`config.mk`:
```
export PLATFORM = ihp-sg13g2
export DESIGN_NAME = band_mixer
export DESIGN_NICKNAME = d
export VERILOG_FILES = /design/src/rtl/eq_pkg.sv /design/src/rtl/sat_mul.sv /design/src/rtl/band_mixer.sv
export SDC_FILE = /design/constraint.sdc
export NUM_CORES = 1
export LEC_CHECK = 0
export BUFFER_PORTS_ARGS = -buffer_cell sg13g2_buf_2
export CORE_MARGIN = 30
export CORE_UTILIZATION = 30
export CTS_CLUSTER_SIZE = 5
export DETAILED_ROUTE_END_ITERATION = 16
export SLEW_MARGIN = 5
export SYNTH_ARGS = -nofsm -noshare
export SYNTH_HDL_FRONTEND = slang
export SYNTH_HIERARCHICAL = 1
export SYNTH_SLANG_ARGS = --single-unit
```
`constraint.sdc`:
```
create_clock -name clk -period 6.65 [get_ports clk]
set_input_delay 0.665 -clock clk [delete_from_list [all_inputs] [get_ports clk]]
set_output_delay 0.665 -clock clk [all_outputs]
set_load 0.1 [all_outputs]
```
`src/rtl/eq_pkg.sv`:
```
// ============================================================================
//  eq_pkg
//  Shared widths, band count, mixer state encoding and saturation limits.
//  Revision: 1.0
// ============================================================================
`default_nettype none

package eq_pkg;

    localparam int WIDTH     = 16;
    localparam int FRAC_BITS = 8;
    localparam int N_BANDS   = 3;

    typedef enum logic [1:0] {
        ACCUM = 2'd0,
        DRAIN = 2'd1,
        OUT   = 2'd2
    } state_t;

    localparam logic [WIDTH-1:0] MAX = {1'b0, {(WIDTH-1){1'b1}}};
    localparam logic [WIDTH-1:0] MIN = {1'b1, {(WIDTH-1){1'b0}}};

endpackage

`default_nettype wire

```
`src/rtl/sat_mul.sv`:
```
// ============================================================================
//  sat_mul
//  Combinational signed fixed-point multiply: full product, floor shift by
//  FracBits, saturate to Width with an overflow indicator.
//  Revision: 1.0
// ============================================================================
`default_nettype none

module sat_mul
    import eq_pkg::*;
#(
    parameter int Width    = WIDTH,
    parameter int FracBits = FRAC_BITS
) (
    input  logic [Width-1:0] i_a,
    input  logic [Width-1:0] i_b,
    output logic [Width-1:0] o_p,
    output logic             o_sat
);

    localparam logic [Width-1:0] c_max = {1'b0, {(Width-1){1'b1}}};
    localparam logic [Width-1:0] c_min = {1'b1, {(Width-1){1'b0}}};

    logic signed [2*Width-1:0] w_prod;
    logic signed [2*Width-1:0] w_shift;
    logic                      w_pos_ovf;
    logic                      w_neg_ovf;

    assign w_prod  = $signed(i_a) * $signed(i_b);
    assign w_shift = w_prod >>> FracBits;

    // Result fits only when every bit above the output sign bit matches it.
    assign w_pos_ovf = !w_shift[2*Width-1] &&  (|w_shift[2*Width-2:Width-1]);
    assign w_neg_ovf =  w_shift[2*Width-1] && !(&w_shift[2*Width-2:Width-1]);

    assign o_p   = w_pos_ovf ? c_max :
                   w_neg_ovf ? c_min : w_shift[Width-1:0];
    assign o_sat = w_pos_ovf | w_neg_ovf;

endmodule

`default_nettype wire

```
`src/rtl/band_mixer.sv`:
```
// ============================================================================
//  band_mixer
//  Gains Bands signed samples, sums them with saturation and presents one
//  mixed frame per handshake. Define BAND_MIXER_SAT_FLAG_EN for sat_flag.
//  Revision: 1.0
// ============================================================================
`default_nettype none

module band_mixer
    import eq_pkg::*;
#(
    parameter int Width    = WIDTH,
    parameter int FracBits = FRAC_BITS,
    parameter int Bands    = N_BANDS
) (
    input  logic             clk,
    input  logic             reset,
    input  logic             in_valid,
    output logic             in_ready,
    input  logic [Width-1:0] in_sample,
    input  logic [Width-1:0] in_gain,
    output logic             out_valid,
    input  logic             out_ready,
    output logic [Width-1:0] out_sample,
    output logic             sat_flag
);

    localparam int               c_cnt_w = (Bands > 1) ? $clog2(Bands) : 1;
    localparam logic [c_cnt_w-1:0] c_last = c_cnt_w'(Bands - 1);
    localparam logic [Width-1:0] c_max = {1'b0, {(Width-1){1'b1}}};
    localparam logic [Width-1:0] c_min = {1'b1, {(Width-1){1'b0}}};

    state_t               r_state;
    state_t               w_state_next;
    logic                 r_armed;
    logic [c_cnt_w-1:0]   r_cnt;
    logic [Width-1:0]     r_prod;
    logic                 r_prod_valid;
    logic [Width-1:0]     r_acc;

    logic [Width-1:0]     w_mul_p;
    logic                 w_mul_sat;
    logic                 w_accept;
    logic                 w_last;
    logic                 w_done;
    logic [Width-1:0]     w_sum;
    logic                 w_acc_pos_ovf;
    logic                 w_acc_neg_ovf;
    logic                 w_acc_ovf;
    logic [Width-1:0]     w_acc_next;

    sat_mul #(
        .Width    (Width),
        .FracBits (FracBits)
    ) u_sat_mul (
        .i_a   (in_sample),
        .i_b   (in_gain),
        .o_p   (w_mul_p),
        .o_sat (w_mul_sat)
    );

    assign w_accept = in_valid && (r_state == ACCUM) && r_armed;
    assign w_last   = (r_cnt == c_last);
    assign w_done   = (r_state == OUT) && out_ready;

    assign w_sum         = r_acc + r_prod;
    assign w_acc_pos_ovf = !r_acc[Width-1] && !r_prod[Width-1] &&  w_sum[Width-1];
    assign w_acc_neg_ovf =  r_acc[Width-1] &&  r_prod[Width-1] && !w_sum[Width-1];
    assign w_acc_ovf     = w_acc_pos_ovf || w_acc_neg_ovf;
    assign w_acc_next    = w_acc_pos_ovf ? c_max :
                           w_acc_neg_ovf ? c_min : w_sum;

    always_ff @(posedge clk or posedge reset) begin
        if (reset) begin
            r_state <= ACCUM;
        end else begin
            r_state <= w_state_next;
        end
    end

    always_comb begin
        w_state_next = r_state;
        in_ready     = 1'b0;
        out_valid    = 1'b0;
        case (r_state)
            ACCUM: begin
                in_ready = r_armed;
                if (w_accept && w_last) begin
                    w_state_next = DRAIN;
                end
            end
            DRAIN: begin
                w_state_next = OUT;
            end
            OUT: begin
                out_valid = 1'b1;
                if (out_ready) begin
                    w_state_next = ACCUM;
                end
            end
            default: begin
                w_state_next = ACCUM;
            end
        endcase
    end

    // r_armed keeps in_ready low until the first edge after reset releases.
    always_ff @(posedge clk or posedge reset) begin
        if (reset) begin
            r_armed      <= 1'b0;
            r_cnt        <= '0;
            r_prod       <= '0;
            r_prod_valid <= 1'b0;
            r_acc        <= '0;
        end else begin
            r_armed      <= 1'b1;
            r_prod_valid <= w_accept;
            if (w_accept) begin
                r_prod <= w_mul_p;
            end
            if (w_done) begin
                r_cnt <= '0;
            end else if (w_accept) begin
                r_cnt <= r_cnt + c_cnt_w'(1);
            end
            if (w_done) begin
                r_acc <= '0;
            end else if (r_prod_valid) begin
                r_acc <= w_acc_next;
            end
        end
    end

    assign out_sample = out_valid ? r_acc : '0;

`ifdef BAND_MIXER_SAT_FLAG_EN
    logic r_prod_sat;
    logic r_sat;

    always_ff @(posedge clk or posedge reset) begin
        if (reset) begin
            r_prod_sat <= 1'b0;
            r_sat      <= 1'b0;
        end else begin
            if (w_accept) begin
                r_prod_sat <= w_mul_sat;
            end
            if (w_done) begin
                r_sat <= 1'b0;
            end else if (r_prod_valid && (r_prod_sat || w_acc_ovf)) begin
                r_sat <= 1'b1;
            end
        end
    end

    assign sat_flag = r_sat;
`else
    logic w_unused_sat;
    assign w_unused_sat = w_mul_sat;
    assign sat_flag     = 1'b0;
`endif

endmodule

`default_nettype wire

```
==> load_flow_metrics.sql, run 1 <==
INSERT INTO impl_metrics (metric_group, metric, value, unit) VALUES
('clocking', 'cts_htree_levels', '3', ''),
('timing', 'layout_setup_ws', '0.699', 'ns'),
('grt', 'antenna_found_initial', '0', ''),
('placed_design', 'routabilityCongestion', '0.493', ''),
('worst_setup_path', 'worstSetupEndpointType', 'flip-flop', ''),
('clocking', 'post_cts_gate_resize_count', '0', ''),
('clocking', 'cts_setup_buffers', '0', ''),
('detailed_routing', 'average_wire_per_standard_cell', '22.5', 'um'),
('clocking', 'cts.sinks', '38', ''),
('worst_setup_path', 'cp-start-kind', 'input port', ''),
('worst_setup_path', 'reg2regPathDepth', '9', ''),
('timing', 'report.final.setup_viol', '0', ''),
('timing', 'post-route-period-util', '0.895', ''),
('worst_setup_path', 'critical_path_type', 'input port to flip-flop', ''),
('floorplanning', 'starting_density', '0.304', ''),
('clocking', 'worst_skew_pair.late_latency', '0.16', 'ns'),
('placed_design', 'detailed_place_hpwl', '53000', 'um'),
('grt', 'maximum_number_of_pins_on_one_net_before_global_route_repair', '9', ''),
('hold_path', 'whs_endpoint', 'r_state[1]', ''),
('placed_design', 'port-buffer-count', '53', ''),
('clocking', 'cts-buffers-inserted', '9', ''),
('worst_setup_path', 'delay_of_the_slowest_critical_path_stage', '0.39', 'ns'),
('worst_setup_path', 'cpMaxStageDelayCell', 'sg13g2_a221oi_1', ''),
('timing', 'drv_fanout', '0', ''),
('timing', 'final_number_of_hold_violating_endpoints', '0', ''),
('timing', 'final_period_minus_worst_setup_slack', '5.95', 'ns'),
('pwr', 'internal', '2.93', 'mW'),
('detailed_routing', 'post_drt_via_cell_ratio', '6.28', ''),
('detailed_routing', 'number_of_iterations_in_the_first_detailed_routing_pass', '5', ''),
('floorplanning', 'tap_cells', '0', ''),
('final_layout', 'areaGrowthSynthToFinish', '-5.22', '%'),
('grt', 'grt_pass1_wl', '98200', 'um'),
('timing', 'setup_tns', '0', 'ns'),
('outcome', 'run_status', 'complete, no violations', ''),
('clocking', 'postCtsHoldBufs', '0', ''),
('placed_design', 'place_inst', '2711', ''),
('final_layout', 'insertedDiodeCount', '0', ''),
('detailed_routing', 'final_antenna_net_count', '0', ''),
('final_layout', 'drive_gt1_frac', '0.0459', ''),
('final_layout', 'most-common-layout-cells', 'sg13g2_nand2_1, sg13g2_xnor2_1, sg13g2_o21ai_1', ''),
('worst_setup_path', 'arrival', '5.99', 'ns'),
('synthesis', 'post_synthesis_cell_count', '2752', ''),
('timing', 'max_freq', '168', 'MHz'),
('worst_setup_path', 'worstReg2RegStart', 'r_acc[1]', ''),
('clocking', 'ctsRootBufferMaster', 'sg13g2_buf_16', ''),
('synthesis', 'postSynthNetCount', '2788', ''),
('hold_path', 'worst_hold_launch', 'r_state[1]', ''),
('floorplanning', 'design.portCount', '55', ''),
('worst_setup_path', 'crit_required', '6.69', 'ns'),
('pwr', 'pwr-share-clk', '0.044', ''),
('pwr', 'vdd_ir_drop_max', '11.2', 'mV'),
('synthesis', 'syn_warnings', '4', ''),
('floorplanning', 'design.die.area', '0.145', 'mm^2'),
('timing', 'timing.clock.skew', '0.00240', 'ns'),
('final_layout', 'final_nets', '2758', ''),
('grt', 'grt-ovfl-total', '0', ''),
('pwr', 'switchingPower', '3.39', 'mW'),
('clocking', 'cts_tree', 'done', ''),
('floorplanning', 'die_h', '381', 'um'),
('final_layout', 'final_cell_count_no_fill', '2722', ''),
('floorplanning', 'placementRows', '84', ''),
('worst_setup_path', 'critical_path_peak_fanout', '8', ''),
('worst_setup_path', 'ff2ff_setup_slack', '4.25', 'ns'),
('clocking', 'cts_max_path_buffers', '2', ''),
('hold_path', 'hold_class', 'flip-flop to flip-flop', ''),
('pwr', 'p_per_area', '215', 'mW/mm^2'),
('detailed_routing', 'drc', '0', ''),
('placed_design', 'dp_worst_setup_slack', '0.523', 'ns'),
('detailed_routing', 'routed-via-count', '17100', ''),
('worst_setup_path', 'worst_path_most_repeated_cell', 'sg13g2_o21ai_1', ''),
('clocking', 'clk_pin_slew', '0.02', 'ns');
worst max-delay path, delay by kind of cell:
family | cells | cell delay, ns
compound gates | 15 | 2.56
buf+inv | 5 | 0.84
xor+xnor | 2 | 0.32
mux | 2 | 0.30
simple gates | 9 | 1.32
worst max-delay path by stage:
stage	from	endpoint	slack, ns	depth (start not counted)
2_1_floorplan	in_sample[1]	r_prod[4]	1.87	37
3_3_place_gp	in_sample[1]	r_prod[2]	0.68	33
3_5_place_dp	in_sample[1]	r_prod[2]	0.52	33
4_1_cts	in_sample[1]	r_prod[2]	0.70	33
5_1_grt	in_sample[7]	r_prod[2]	0.14	33
6_report	in_sample[1]	r_prod[2]	0.70	33
state kept, by name (all words and copies together) (netlist names):
name,cells
r_state,2
r_armed,1
r_prod_valid,1
r_cnt,2
r_prod,16
r_acc,16
power by group through the flow:
stage          Clock (mW)  Combinational (mW)  Sequential, mW
6_report            0.277                5.49           0.556
5_1_grt             0.286                6.16           0.573
4_1_cts             0.276                5.52           0.559
3_5_place_dp            0                5.51           0.561
3_3_place_gp            0                5.45           0.560
2_1_floorplan           0                4.96           0.520
routing by layer:
| metal | global-route usage | routed length [um] | vias to the layer above |
|---|---|---|---|
| Metal5 | 0 | 24 | - |
| Metal4 | 0.0000292 | 1770 | 6 |
| Metal3 | 0.0994 | 30500 | 305 |
| Metal2 | 0.118 | 29100 | 7689 |
| Metal1 | - | - | 9101 |
area by class of cell:
type                       instances  area, um^2
clock buffer                       9         408
clock inverter                     2        10.9
fill                            7182       72500
inverter                          71         390
multi-input combinational       2366       24900
sequential                        38        1860
tie                                2        14.5
timing repair buffer             234        1800
through the flow:
step | power, mW | cell area (um^2) | util | hold WS, ns
finish | 6.32 | 29300 | 0.288 | 0.302
global route | 7.02 | 29300 | 0.288 | 0.331
CTS | 6.35 | 29300 | 0.288 | 0.312
detailed placement | 6.07 | 28900 | 0.284 | 0.306
global placement | 6.01 | 28900 | 0.284 | 0.281
floorplan | 5.48 | 31000 | - | 0.267
Power figures use the tool's default switching activity.
==> run 2: changes to the inputs <==
--- a/config.mk
+++ b/config.mk
@@ -6,6 +6,7 @@
 export NUM_CORES = 1
 export LEC_CHECK = 0
 export BUFFER_PORTS_ARGS = -buffer_cell sg13g2_buf_2
+export CAP_MARGIN = 20
 export CORE_MARGIN = 30
 export CORE_UTILIZATION = 30
 export CTS_CLUSTER_SIZE = 5
==> constraint.sdc (replaced) <==
create_clock -name clk -period 6.3 [get_ports clk]
set_input_delay 0.63 -clock clk [delete_from_list [all_inputs] [get_ports clk]]
set_output_delay 0.63 -clock clk [all_outputs]
set_load 0.1 [all_outputs]
==> run 2 against run 1 <==
  * Register-to-register slack got worse by 0.51 ns
  * Sequential power grew 6.5%
  * Via count up 0.13%
  * Global-route usage is 0.079 points lower
  * Power increased by 6.4%
  * Critical path type unchanged
  * Non-clock buffer count increased by 8
==> load_flow_metrics.sql, run 2 (synthesized netlist as in run 1, its figures left out) <==
INSERT INTO impl_metrics (metric_group, metric, value, unit) VALUES
('timing', 'drv_fanout', '0', ''),
('timing', 'final_period_minus_worst_setup_slack', '5.78', 'ns'),
('final_layout', 'final_nets', '2766', ''),
('worst_setup_path', 'crit_required', '6.34', 'ns'),
('detailed_routing', 'final_antenna_net_count', '0', ''),
('clocking', 'worst_skew_pair.late_latency', '0.16', 'ns'),
('final_layout', 'final_core_utilization', '0.289', ''),
('worst_setup_path', 'critical_path_peak_fanout', '8', ''),
('outcome', 'run_status', 'complete, no violations', ''),
('placed_design', 'dp_worst_setup_slack', '0.405', 'ns'),
('detailed_routing', 'metal4_wirelength', '2350', 'um'),
('floorplanning', 'design.portCount', '55', ''),
('clocking', 'cts_max_path_buffers', '2', ''),
('clocking', 'ctsRootBufferMaster', 'sg13g2_buf_16', ''),
('detailed_routing', 'post_drt_via_cell_ratio', '6.27', ''),
('placed_design', 'routabilityCongestion', '0.496', ''),
('worst_setup_path', 'cpMaxStageDelayCell', 'sg13g2_nand4_1', ''),
('final_layout', 'insertedDiodeCount', '0', ''),
('grt', 'grt-ovfl-total', '0', ''),
('final_layout', 'num-fill-cells', '7219', ''),
('worst_setup_path', 'cp-start-kind', 'input port', ''),
('final_layout', 'drive_gt1_frac', '0.0465', ''),
('hold_path', 'hold_class', 'flip-flop to flip-flop', ''),
('timing', 'report.final.setup_viol', '0', ''),
('floorplanning', 'design.die.area', '0.145', 'mm^2'),
('worst_setup_path', 'end_of_the_worst_register_to_register_path', 'r_acc[8]', ''),
('timing', 'post-route-period-util', '0.917', ''),
('grt', 'grt_pass1_wl', '96700', 'um'),
('detailed_routing', 'number_of_iterations_in_the_first_detailed_routing_pass', '5', ''),
('clocking', 'cts_setup_buffers', '0', ''),
('detailed_routing', 'average_wire_per_standard_cell', '22.4', 'um'),
('worst_setup_path', 'worst_path_most_repeated_cell', 'sg13g2_o21ai_1', ''),
('floorplanning', 'placementRows', '84', ''),
('timing', 'tightest_slew', '0.502', 'ns'),
('floorplanning', 'die_h', '381', 'um'),
('worst_setup_path', 'worst_setup_path_endpoint', 'r_prod[7]', ''),
('worst_setup_path', 'critical_path_type', 'input port to flip-flop', ''),
('pwr', 'vdd_ir_drop_max', '17.5', 'mV'),
('final_layout', 'multiInputGateArea', '0.0249', 'mm^2'),
('clocking', 'postCtsHoldBufs', '0', ''),
('grt', 'maximum_number_of_pins_on_one_net_before_global_route_repair', '9', ''),
('detailed_routing', 'drt-metal2-wl', '28700', 'um'),
('clocking', 'cts_tree', 'done', ''),
('timing', 'setup_tns', '0', 'ns'),
('placed_design', 'port-buffer-count', '53', ''),
('timing', 'grt_setup_unrepaired', 'false', ''),
('worst_setup_path', 'reg2regPathDepth', '9', ''),
('detailed_routing', 'drtIter0Drc', '816', ''),
('worst_setup_path', 'delay_of_the_slowest_critical_path_stage', '0.28', 'ns'),
('timing', 'timing.clock.skew', '0.00544', 'ns'),
('final_layout', 'areaGrowthSynthToFinish', '-5.02', '%'),
('final_layout', 'largest_registers', 'r_acc (16), r_prod (16)', ''),
('clocking', 'cts_htree_levels', '3', ''),
('floorplanning', 'starting_density', '0.304', ''),
('pwr', 'p_per_area', '229', 'mW/mm^2'),
('grt', 'antenna_found_initial', '0', ''),
('worst_setup_path', 'worstReg2RegStart', 'r_acc[1]', ''),
('placed_design', 'detailed_place_hpwl', '52800', 'um'),
('run', 'max_cap_violation_count', '0', ''),
('worst_setup_path', 'worstSetupEndpointType', 'flip-flop', ''),
('clocking', 'cts.sinks', '38', ''),
('floorplanning', 'core_area', '0.102', 'mm^2'),
('grt', 'grt_pass1_vias', '16500', ''),
('timing', 'layout_setup_ws', '0.520', 'ns'),
('clocking', 'clk_pin_slew', '0.02', 'ns'),
('worst_setup_path', 'ff2ff_setup_slack', '3.74', 'ns'),
('detailed_routing', 'drc', '0', ''),
('worst_setup_path', 'crit_start', 'in_gain[5]', ''),
('grt', 'total_routing_usage_gr', '0.0532', ''),
('final_layout', 'ff_latch_area', '0.00186', 'mm^2'),
('timing', 'final_number_of_hold_violating_endpoints', '0', ''),
('floorplanning', 'die_w', '381', 'um'),
('timing', 'relSlewSlack', '0.800', ''),
('clocking', 'cts-buffers-inserted', '9', ''),
('final_layout', 'most-common-layout-cells', 'sg13g2_nand2_1, sg13g2_xnor2_1, sg13g2_o21ai_1', ''),
('floorplanning', 'tap_cells', '0', ''),
('detailed_routing', 'post_detailed_routing_wire_length', '61300', 'um'),
('final_layout', 'most_frequent_standard_cell_in_the_layout_excluding_fill_and_tap_cells', 'sg13g2_nand2_1', ''),
('clocking', 'post_cts_gate_resize_count', '0', ''),
('detailed_routing', 'routed-via-count', '17100', ''),
('pwr', 'leakagePower', '4590', 'nW'),
('timing', 'max_freq', '173', 'MHz'),
('worst_setup_path', 'arrival', '5.82', 'ns'),
('detailed_routing', 'metal3WireLength', '30200', 'um'),
('timing', 'drv_slew', '0', '');
==> run 2: report_power, final <==
group	switching (mW)	internal, mW
clock	0.0798	0.208
combinational	3.45	2.39
sequential	0.0997	0.492
total	3.63	3.09
==> run 2: routing by layer <==
layer	GRT usage	part of all wire
Metal2	0.115	0.47
Metal3	0.0973	0.49
Metal4	0.00143	0.038
Metal5	0	0
==> run 2: how the worst min path moves through the flow <==
| stage | start | end | slack (ns) | cells after the start |
|---|---|---|---|---|
| detailed placement | r_state[1] | r_state[1] | 0.28 | 1 |
| floorplan | r_state[1] | r_state[1] | 0.27 | 1 |
| global route | r_state[1] | r_state[1] | 0.31 | 1 |
| global placement | r_state[1] | r_state[1] | 0.28 | 1 |
| CTS | r_state[1] | r_state[1] | 0.29 | 1 |
| finish | r_state[1] | r_state[1] | 0.29 | 1 |
==> run 2: final cells by class <==
type / instances / share of cell area
multi-input combinational: 2366 / 0.845
sequential: 38 / 0.0633
timing repair buffer: 242 / 0.0632
clock buffer: 9 / 0.0139
inverter: 71 / 0.0133
tie: 2 / 0.000494
clock inverter: 2 / 0.000370
==> run 2: worst max-delay path: cells and delay by family <==
family / cells / cell delay [ns]
AO/OA/AOI/OAI: 15 / 2.23
AND/OR/NAND/NOR: 8 / 1.13
buffers and inverters: 5 / 0.93
XOR/XNOR: 4 / 0.76
multiplexers: 1 / 0.12
==> run 2: through the flow <==
| stage | cell area [um^2] | hold WS [ns] | std cells | total power [mW] |
|---|---|---|---|---|
| 2_1_floorplan | 31000 | 0.267 | 2752 | 5.79 |
| 3_3_place_gp | 29000 | 0.281 | 2719 | 6.35 |
| 3_5_place_dp | 29000 | 0.284 | 2719 | 6.42 |
| 4_1_cts | 29400 | 0.290 | 2730 | 6.73 |
| 5_1_grt | 29400 | 0.311 | 2730 | 7.43 |
| 6_report | 29400 | 0.286 | 2730 | 6.72 |
==> run 3: changes to the inputs <==
--- a/config.mk
+++ b/config.mk
@@ -9,10 +9,10 @@
 export CAP_MARGIN = 20
 export CORE_MARGIN = 30
 export CORE_UTILIZATION = 30
+export CTS_CLUSTER_DIAMETER = 80
 export CTS_CLUSTER_SIZE = 5
 export DETAILED_ROUTE_END_ITERATION = 16
 export SLEW_MARGIN = 5
 export SYNTH_ARGS = -nofsm -noshare
 export SYNTH_HDL_FRONTEND = slang
-export SYNTH_HIERARCHICAL = 1
 export SYNTH_SLANG_ARGS = --single-unit
==> run 3 against run 2 <==
  * Highest routed layer is now Metal5
  * Cell count shrank 0.18%
  * Sequential power shrank 6.1%
  * Sequential share of layout area is essentially flat
  * Global-route usage shrank 0.11 points
  * Largest cell class unchanged
  * Setup slack gained 0.20 ns
  * Die area shrank 1.8%
  * Register-to-register slack lost 1.2 ns
  * Synthesized area shrank 2.2%
  * Clock power is essentially flat
  * First-iteration DRC count shrank 20%
==> load_flow_metrics.sql, run 3 <==
INSERT INTO impl_metrics (metric_group, metric, value, unit) VALUES
('detailed_routing', 'number_of_iterations_in_the_first_detailed_routing_pass', '4', ''),
('timing', 'final_number_of_hold_violating_endpoints', '0', ''),
('final_layout', 'largest_registers', 'r_acc (16), r_prod (16)', ''),
('timing', 'timing.clock.skew', '0.00263', 'ns'),
('worst_setup_path', 'delay_of_the_slowest_critical_path_stage', '0.34', 'ns'),
('clocking', 'cts-buffers-inserted', '9', ''),
('run', 'max_cap_violation_count', '0', ''),
('final_layout', 'final_cell_count_no_fill', '2725', ''),
('synthesis', 'average_cell_area_after_synthesis', '10.8', 'um^2'),
('floorplanning', 'die_h', '378', 'um'),
('worst_setup_path', 'worstSetupEndpointType', 'flip-flop', ''),
('timing', 'tightest_slew', '0.416', 'ns'),
('placed_design', 'port-buffer-count', '53', ''),
('detailed_routing', 'drtIter0Drc', '656', ''),
('final_layout', 'insertedDiodeCount', '0', ''),
('synthesis', 'synth-main-ff-cell', 'sg13g2_dfrbpq_1', ''),
('timing', 'post-route-period-util', '0.886', ''),
('detailed_routing', 'routed-via-count', '16900', ''),
('hold_path', 'hold_class', 'flip-flop to flip-flop', ''),
('timing', 'hold_slack', '0.302', 'ns'),
('grt', 'maximum_number_of_pins_on_one_net_before_global_route_repair', '9', ''),
('pwr', 'leakagePower', '4530', 'nW'),
('synthesis', 'synth_top_cell_area_share', '0.196', ''),
('timing', 'setup_tns', '0', 'ns'),
('detailed_routing', 'drc', '0', ''),
('detailed_routing', 'final_antenna_net_count', '0', ''),
('grt', 'grt_pass1_vias', '16600', ''),
('final_layout', 'final_core_utilization', '0.290', ''),
('final_layout', 'drive_gt1_frac', '0.0330', ''),
('floorplanning', 'design.portCount', '55', ''),
('clocking', 'ctsRootBufferMaster', 'sg13g2_buf_16', ''),
('synthesis', 'synthDistinctLibCells', '38', ''),
('timing', 'max_freq', '179', 'MHz'),
('clocking', 'cts_tree', 'done', ''),
('synthesis', 'postSynthNetCount', '2831', ''),
('clocking', 'post_cts_gate_resize_count', '0', ''),
('detailed_routing', 'post_detailed_routing_wire_length', '59100', 'um'),
('synthesis', 'synthTopCellsByCount', 'sg13g2_nand2_1, sg13g2_xnor2_1, sg13g2_o21ai_1', ''),
('clocking', 'cts.sinks', '38', ''),
('worst_setup_path', 'arrival', '5.61', 'ns'),
('final_layout', 'most_frequent_standard_cell_in_the_layout_excluding_fill_and_tap_cells', 'sg13g2_nand2_1', ''),
('outcome', 'run_status', 'complete, no violations', ''),
('worst_setup_path', 'crit_required', '6.33', 'ns'),
('timing', 'relSlewSlack', '0.834', ''),
('worst_setup_path', 'cpMaxStageDelayCell', 'sg13g2_a221oi_1', ''),
('pwr', 'internal', '3.11', 'mW'),
('clocking', 'cts_max_path_buffers', '2', ''),
('synthesis', 'post-synth-top-area-cell', 'sg13g2_xnor2_1', ''),
('detailed_routing', 'post_drt_via_cell_ratio', '6.20', ''),
('clocking', 'worst_skew_pair.late_latency', '0.16', 'ns'),
('final_layout', 'ff_latch_area', '0.00186', 'mm^2'),
('pwr', 'p_per_area', '222', 'mW/mm^2'),
('clocking', 'cts_setup_buffers', '0', ''),
('floorplanning', 'placementRows', '84', ''),
('placed_design', 'detailed_place_hpwl', '51000', 'um'),
('timing', 'drv_fanout', '0', ''),
('detailed_routing', 'average_wire_per_standard_cell', '21.7', 'um'),
('pwr', 'combinationalPowerShare', '0.870', ''),
('pwr', 'vdd_ir_drop_max', '7.52', 'mV'),
('synthesis', 'syn_warnings', '1', ''),
('floorplanning', 'core_area', '0.101', 'mm^2'),
('timing', 'grt_setup_unrepaired', 'false', ''),
('placed_design', 'place_inst', '2714', ''),
('pwr', 'share_seq_of_total_power', '0.086', ''),
('grt', 'grt-ovfl-total', '0', ''),
('synthesis', 'post_synthesis_cell_count', '2795', ''),
('timing', 'final_period_minus_worst_setup_slack', '5.58', 'ns'),
('synthesis', 'synth_sequential_area_ratio', '0.0615', ''),
('worst_setup_path', 'critical_path_type', 'input port to flip-flop', ''),
('synthesis', 'most_repeated_cell_in_the_gate_level_netlist_after_synthesis', 'sg13g2_nand2_1', ''),
('grt', 'total_routing_usage_gr', '0.0520', ''),
('final_layout', 'num-fill-cells', '7195', ''),
('final_layout', 'areaGrowthSynthToFinish', '-3.58', '%'),
('grt', 'grt_pass1_wl', '94700', 'um'),
('pwr', 'pwr-share-clk', '0.045', ''),
('clocking', 'clk_pin_slew', '0.02', 'ns'),
('pwr', 'post-layout-total-power', '6.50', 'mW'),
('clocking', 'cts_htree_levels', '3', ''),
('clocking', 'postCtsHoldBufs', '0', ''),
('placed_design', 'routabilityCongestion', '0.491', ''),
('floorplanning', 'design.die.area', '0.143', 'mm^2'),
('synthesis', 'netlist_top_cells_area', 'sg13g2_xnor2_1, sg13g2_nand2_1, sg13g2_o21ai_1', ''),
('worst_setup_path', 'worst_path_most_repeated_cell', 'sg13g2_a221oi_1', ''),
('timing', 'drv_slew', '0', ''),
('worst_setup_path', 'critical_path_peak_fanout', '8', ''),
('synthesis', 'mappedNetlistArea', '0.0303', 'mm^2'),
('grt', 'antenna_found_initial', '0', ''),
('final_layout', 'final_nets', '2761', ''),
('synthesis', 'synth.ff_latch_count', '38', ''),
('floorplanning', 'tap_cells', '0', ''),
('pwr', 'switchingPower', '3.39', 'mW'),
('final_layout', 'multiInputGateArea', '0.0248', 'mm^2'),
('pwr', 'power.share.switching', '0.521', ''),
('timing', 'report.final.setup_viol', '0', ''),
('floorplanning', 'starting_density', '0.301', ''),
('worst_setup_path', 'cp-start-kind', 'input port', ''),
('final_layout', 'most-common-layout-cells', 'sg13g2_nand2_1, sg13g2_xnor2_1, sg13g2_o21ai_1', ''),
('floorplanning', 'die_w', '378', 'um');
## run 3: layer usage
metal   track usage  vias to the layer above  wire [um]
Metal1            -                     9121          -
Metal2        0.115                     7480      28600
Metal3       0.0944                      278      28800
Metal4     0.000384                        5       1620
Metal5            0                        -         24
## run 3: cell type report
type,count,share of cell area
multi-input combinational,2383,0.850
inverter,73,0.0136
tie,2,0.000497
sequential,38,0.0637
clock buffer,9,0.0140
timing repair buffer,218,0.0576
clock inverter,2,0.000373
## run 3: cell families (layout without fill, tap and decap cells)
| logic type | Yosys count | in the layout | share of synthesized area |
|---|---|---|---|
| AND/OR/NAND/NOR | 1167 | 1167 | 0.329 |
| AO/OA/AOI/OAI | 653 | 653 | 0.218 |
| XOR/XNOR | 538 | 538 | 0.258 |
| buffers and inverters | 372 | 302 | 0.118 |
| flip-flops | 38 | 38 | 0.0615 |
| multiplexers | 25 | 25 | 0.0150 |
| other | 2 | 2 | 0.000479 |
## run 3: critical path, delay by kind of cell
kind                   cells  cell delay, ns
AND/OR/NAND/NOR            7            1.12
buffers and inverters      5            0.88
XOR/XNOR                   4            0.76
AO/OA/AOI/OAI             13            2.09
multiplexers               1            0.13
## run 3: power groups by stage
stage / clock [mW] / combinational, mW / sequential [mW]
after CTS: 0.290 / 5.68 / 0.560
after global placement: 0 / 5.62 / 0.561
after detailed placement: 0 / 5.66 / 0.562
final: 0.290 / 5.65 / 0.556
after global routing: 0.299 / 6.33 / 0.570
after floorplan: 0 / 5.11 / 0.520
## run 3: per-stage QoR
stage          setup WS (ns)  instance area (um^2)
3_5_place_dp           0.557                 28800
2_1_floorplan           1.78                 30300
5_1_grt                0.223                 29200
3_3_place_gp           0.601                 28800
4_1_cts                0.717                 29200
6_report               0.719                 29200
## run 3: final timing paths
path	from	to	slack (ns)	depth (start not counted)
setup / recovery	in_sample[3]	r_prod[5]	0.72	30
hold / removal	r_state[1]	r_state[1]	0.30	1
min in group asynchronous	reset	r_state[1]	0.74	2
hold reg to reg	r_state[1]	r_state[1]	0.30	1
max in group asynchronous	reset	r_prod[2]	5.01	4
setup reg to reg	r_acc[1]	r_acc[9]	2.58	26
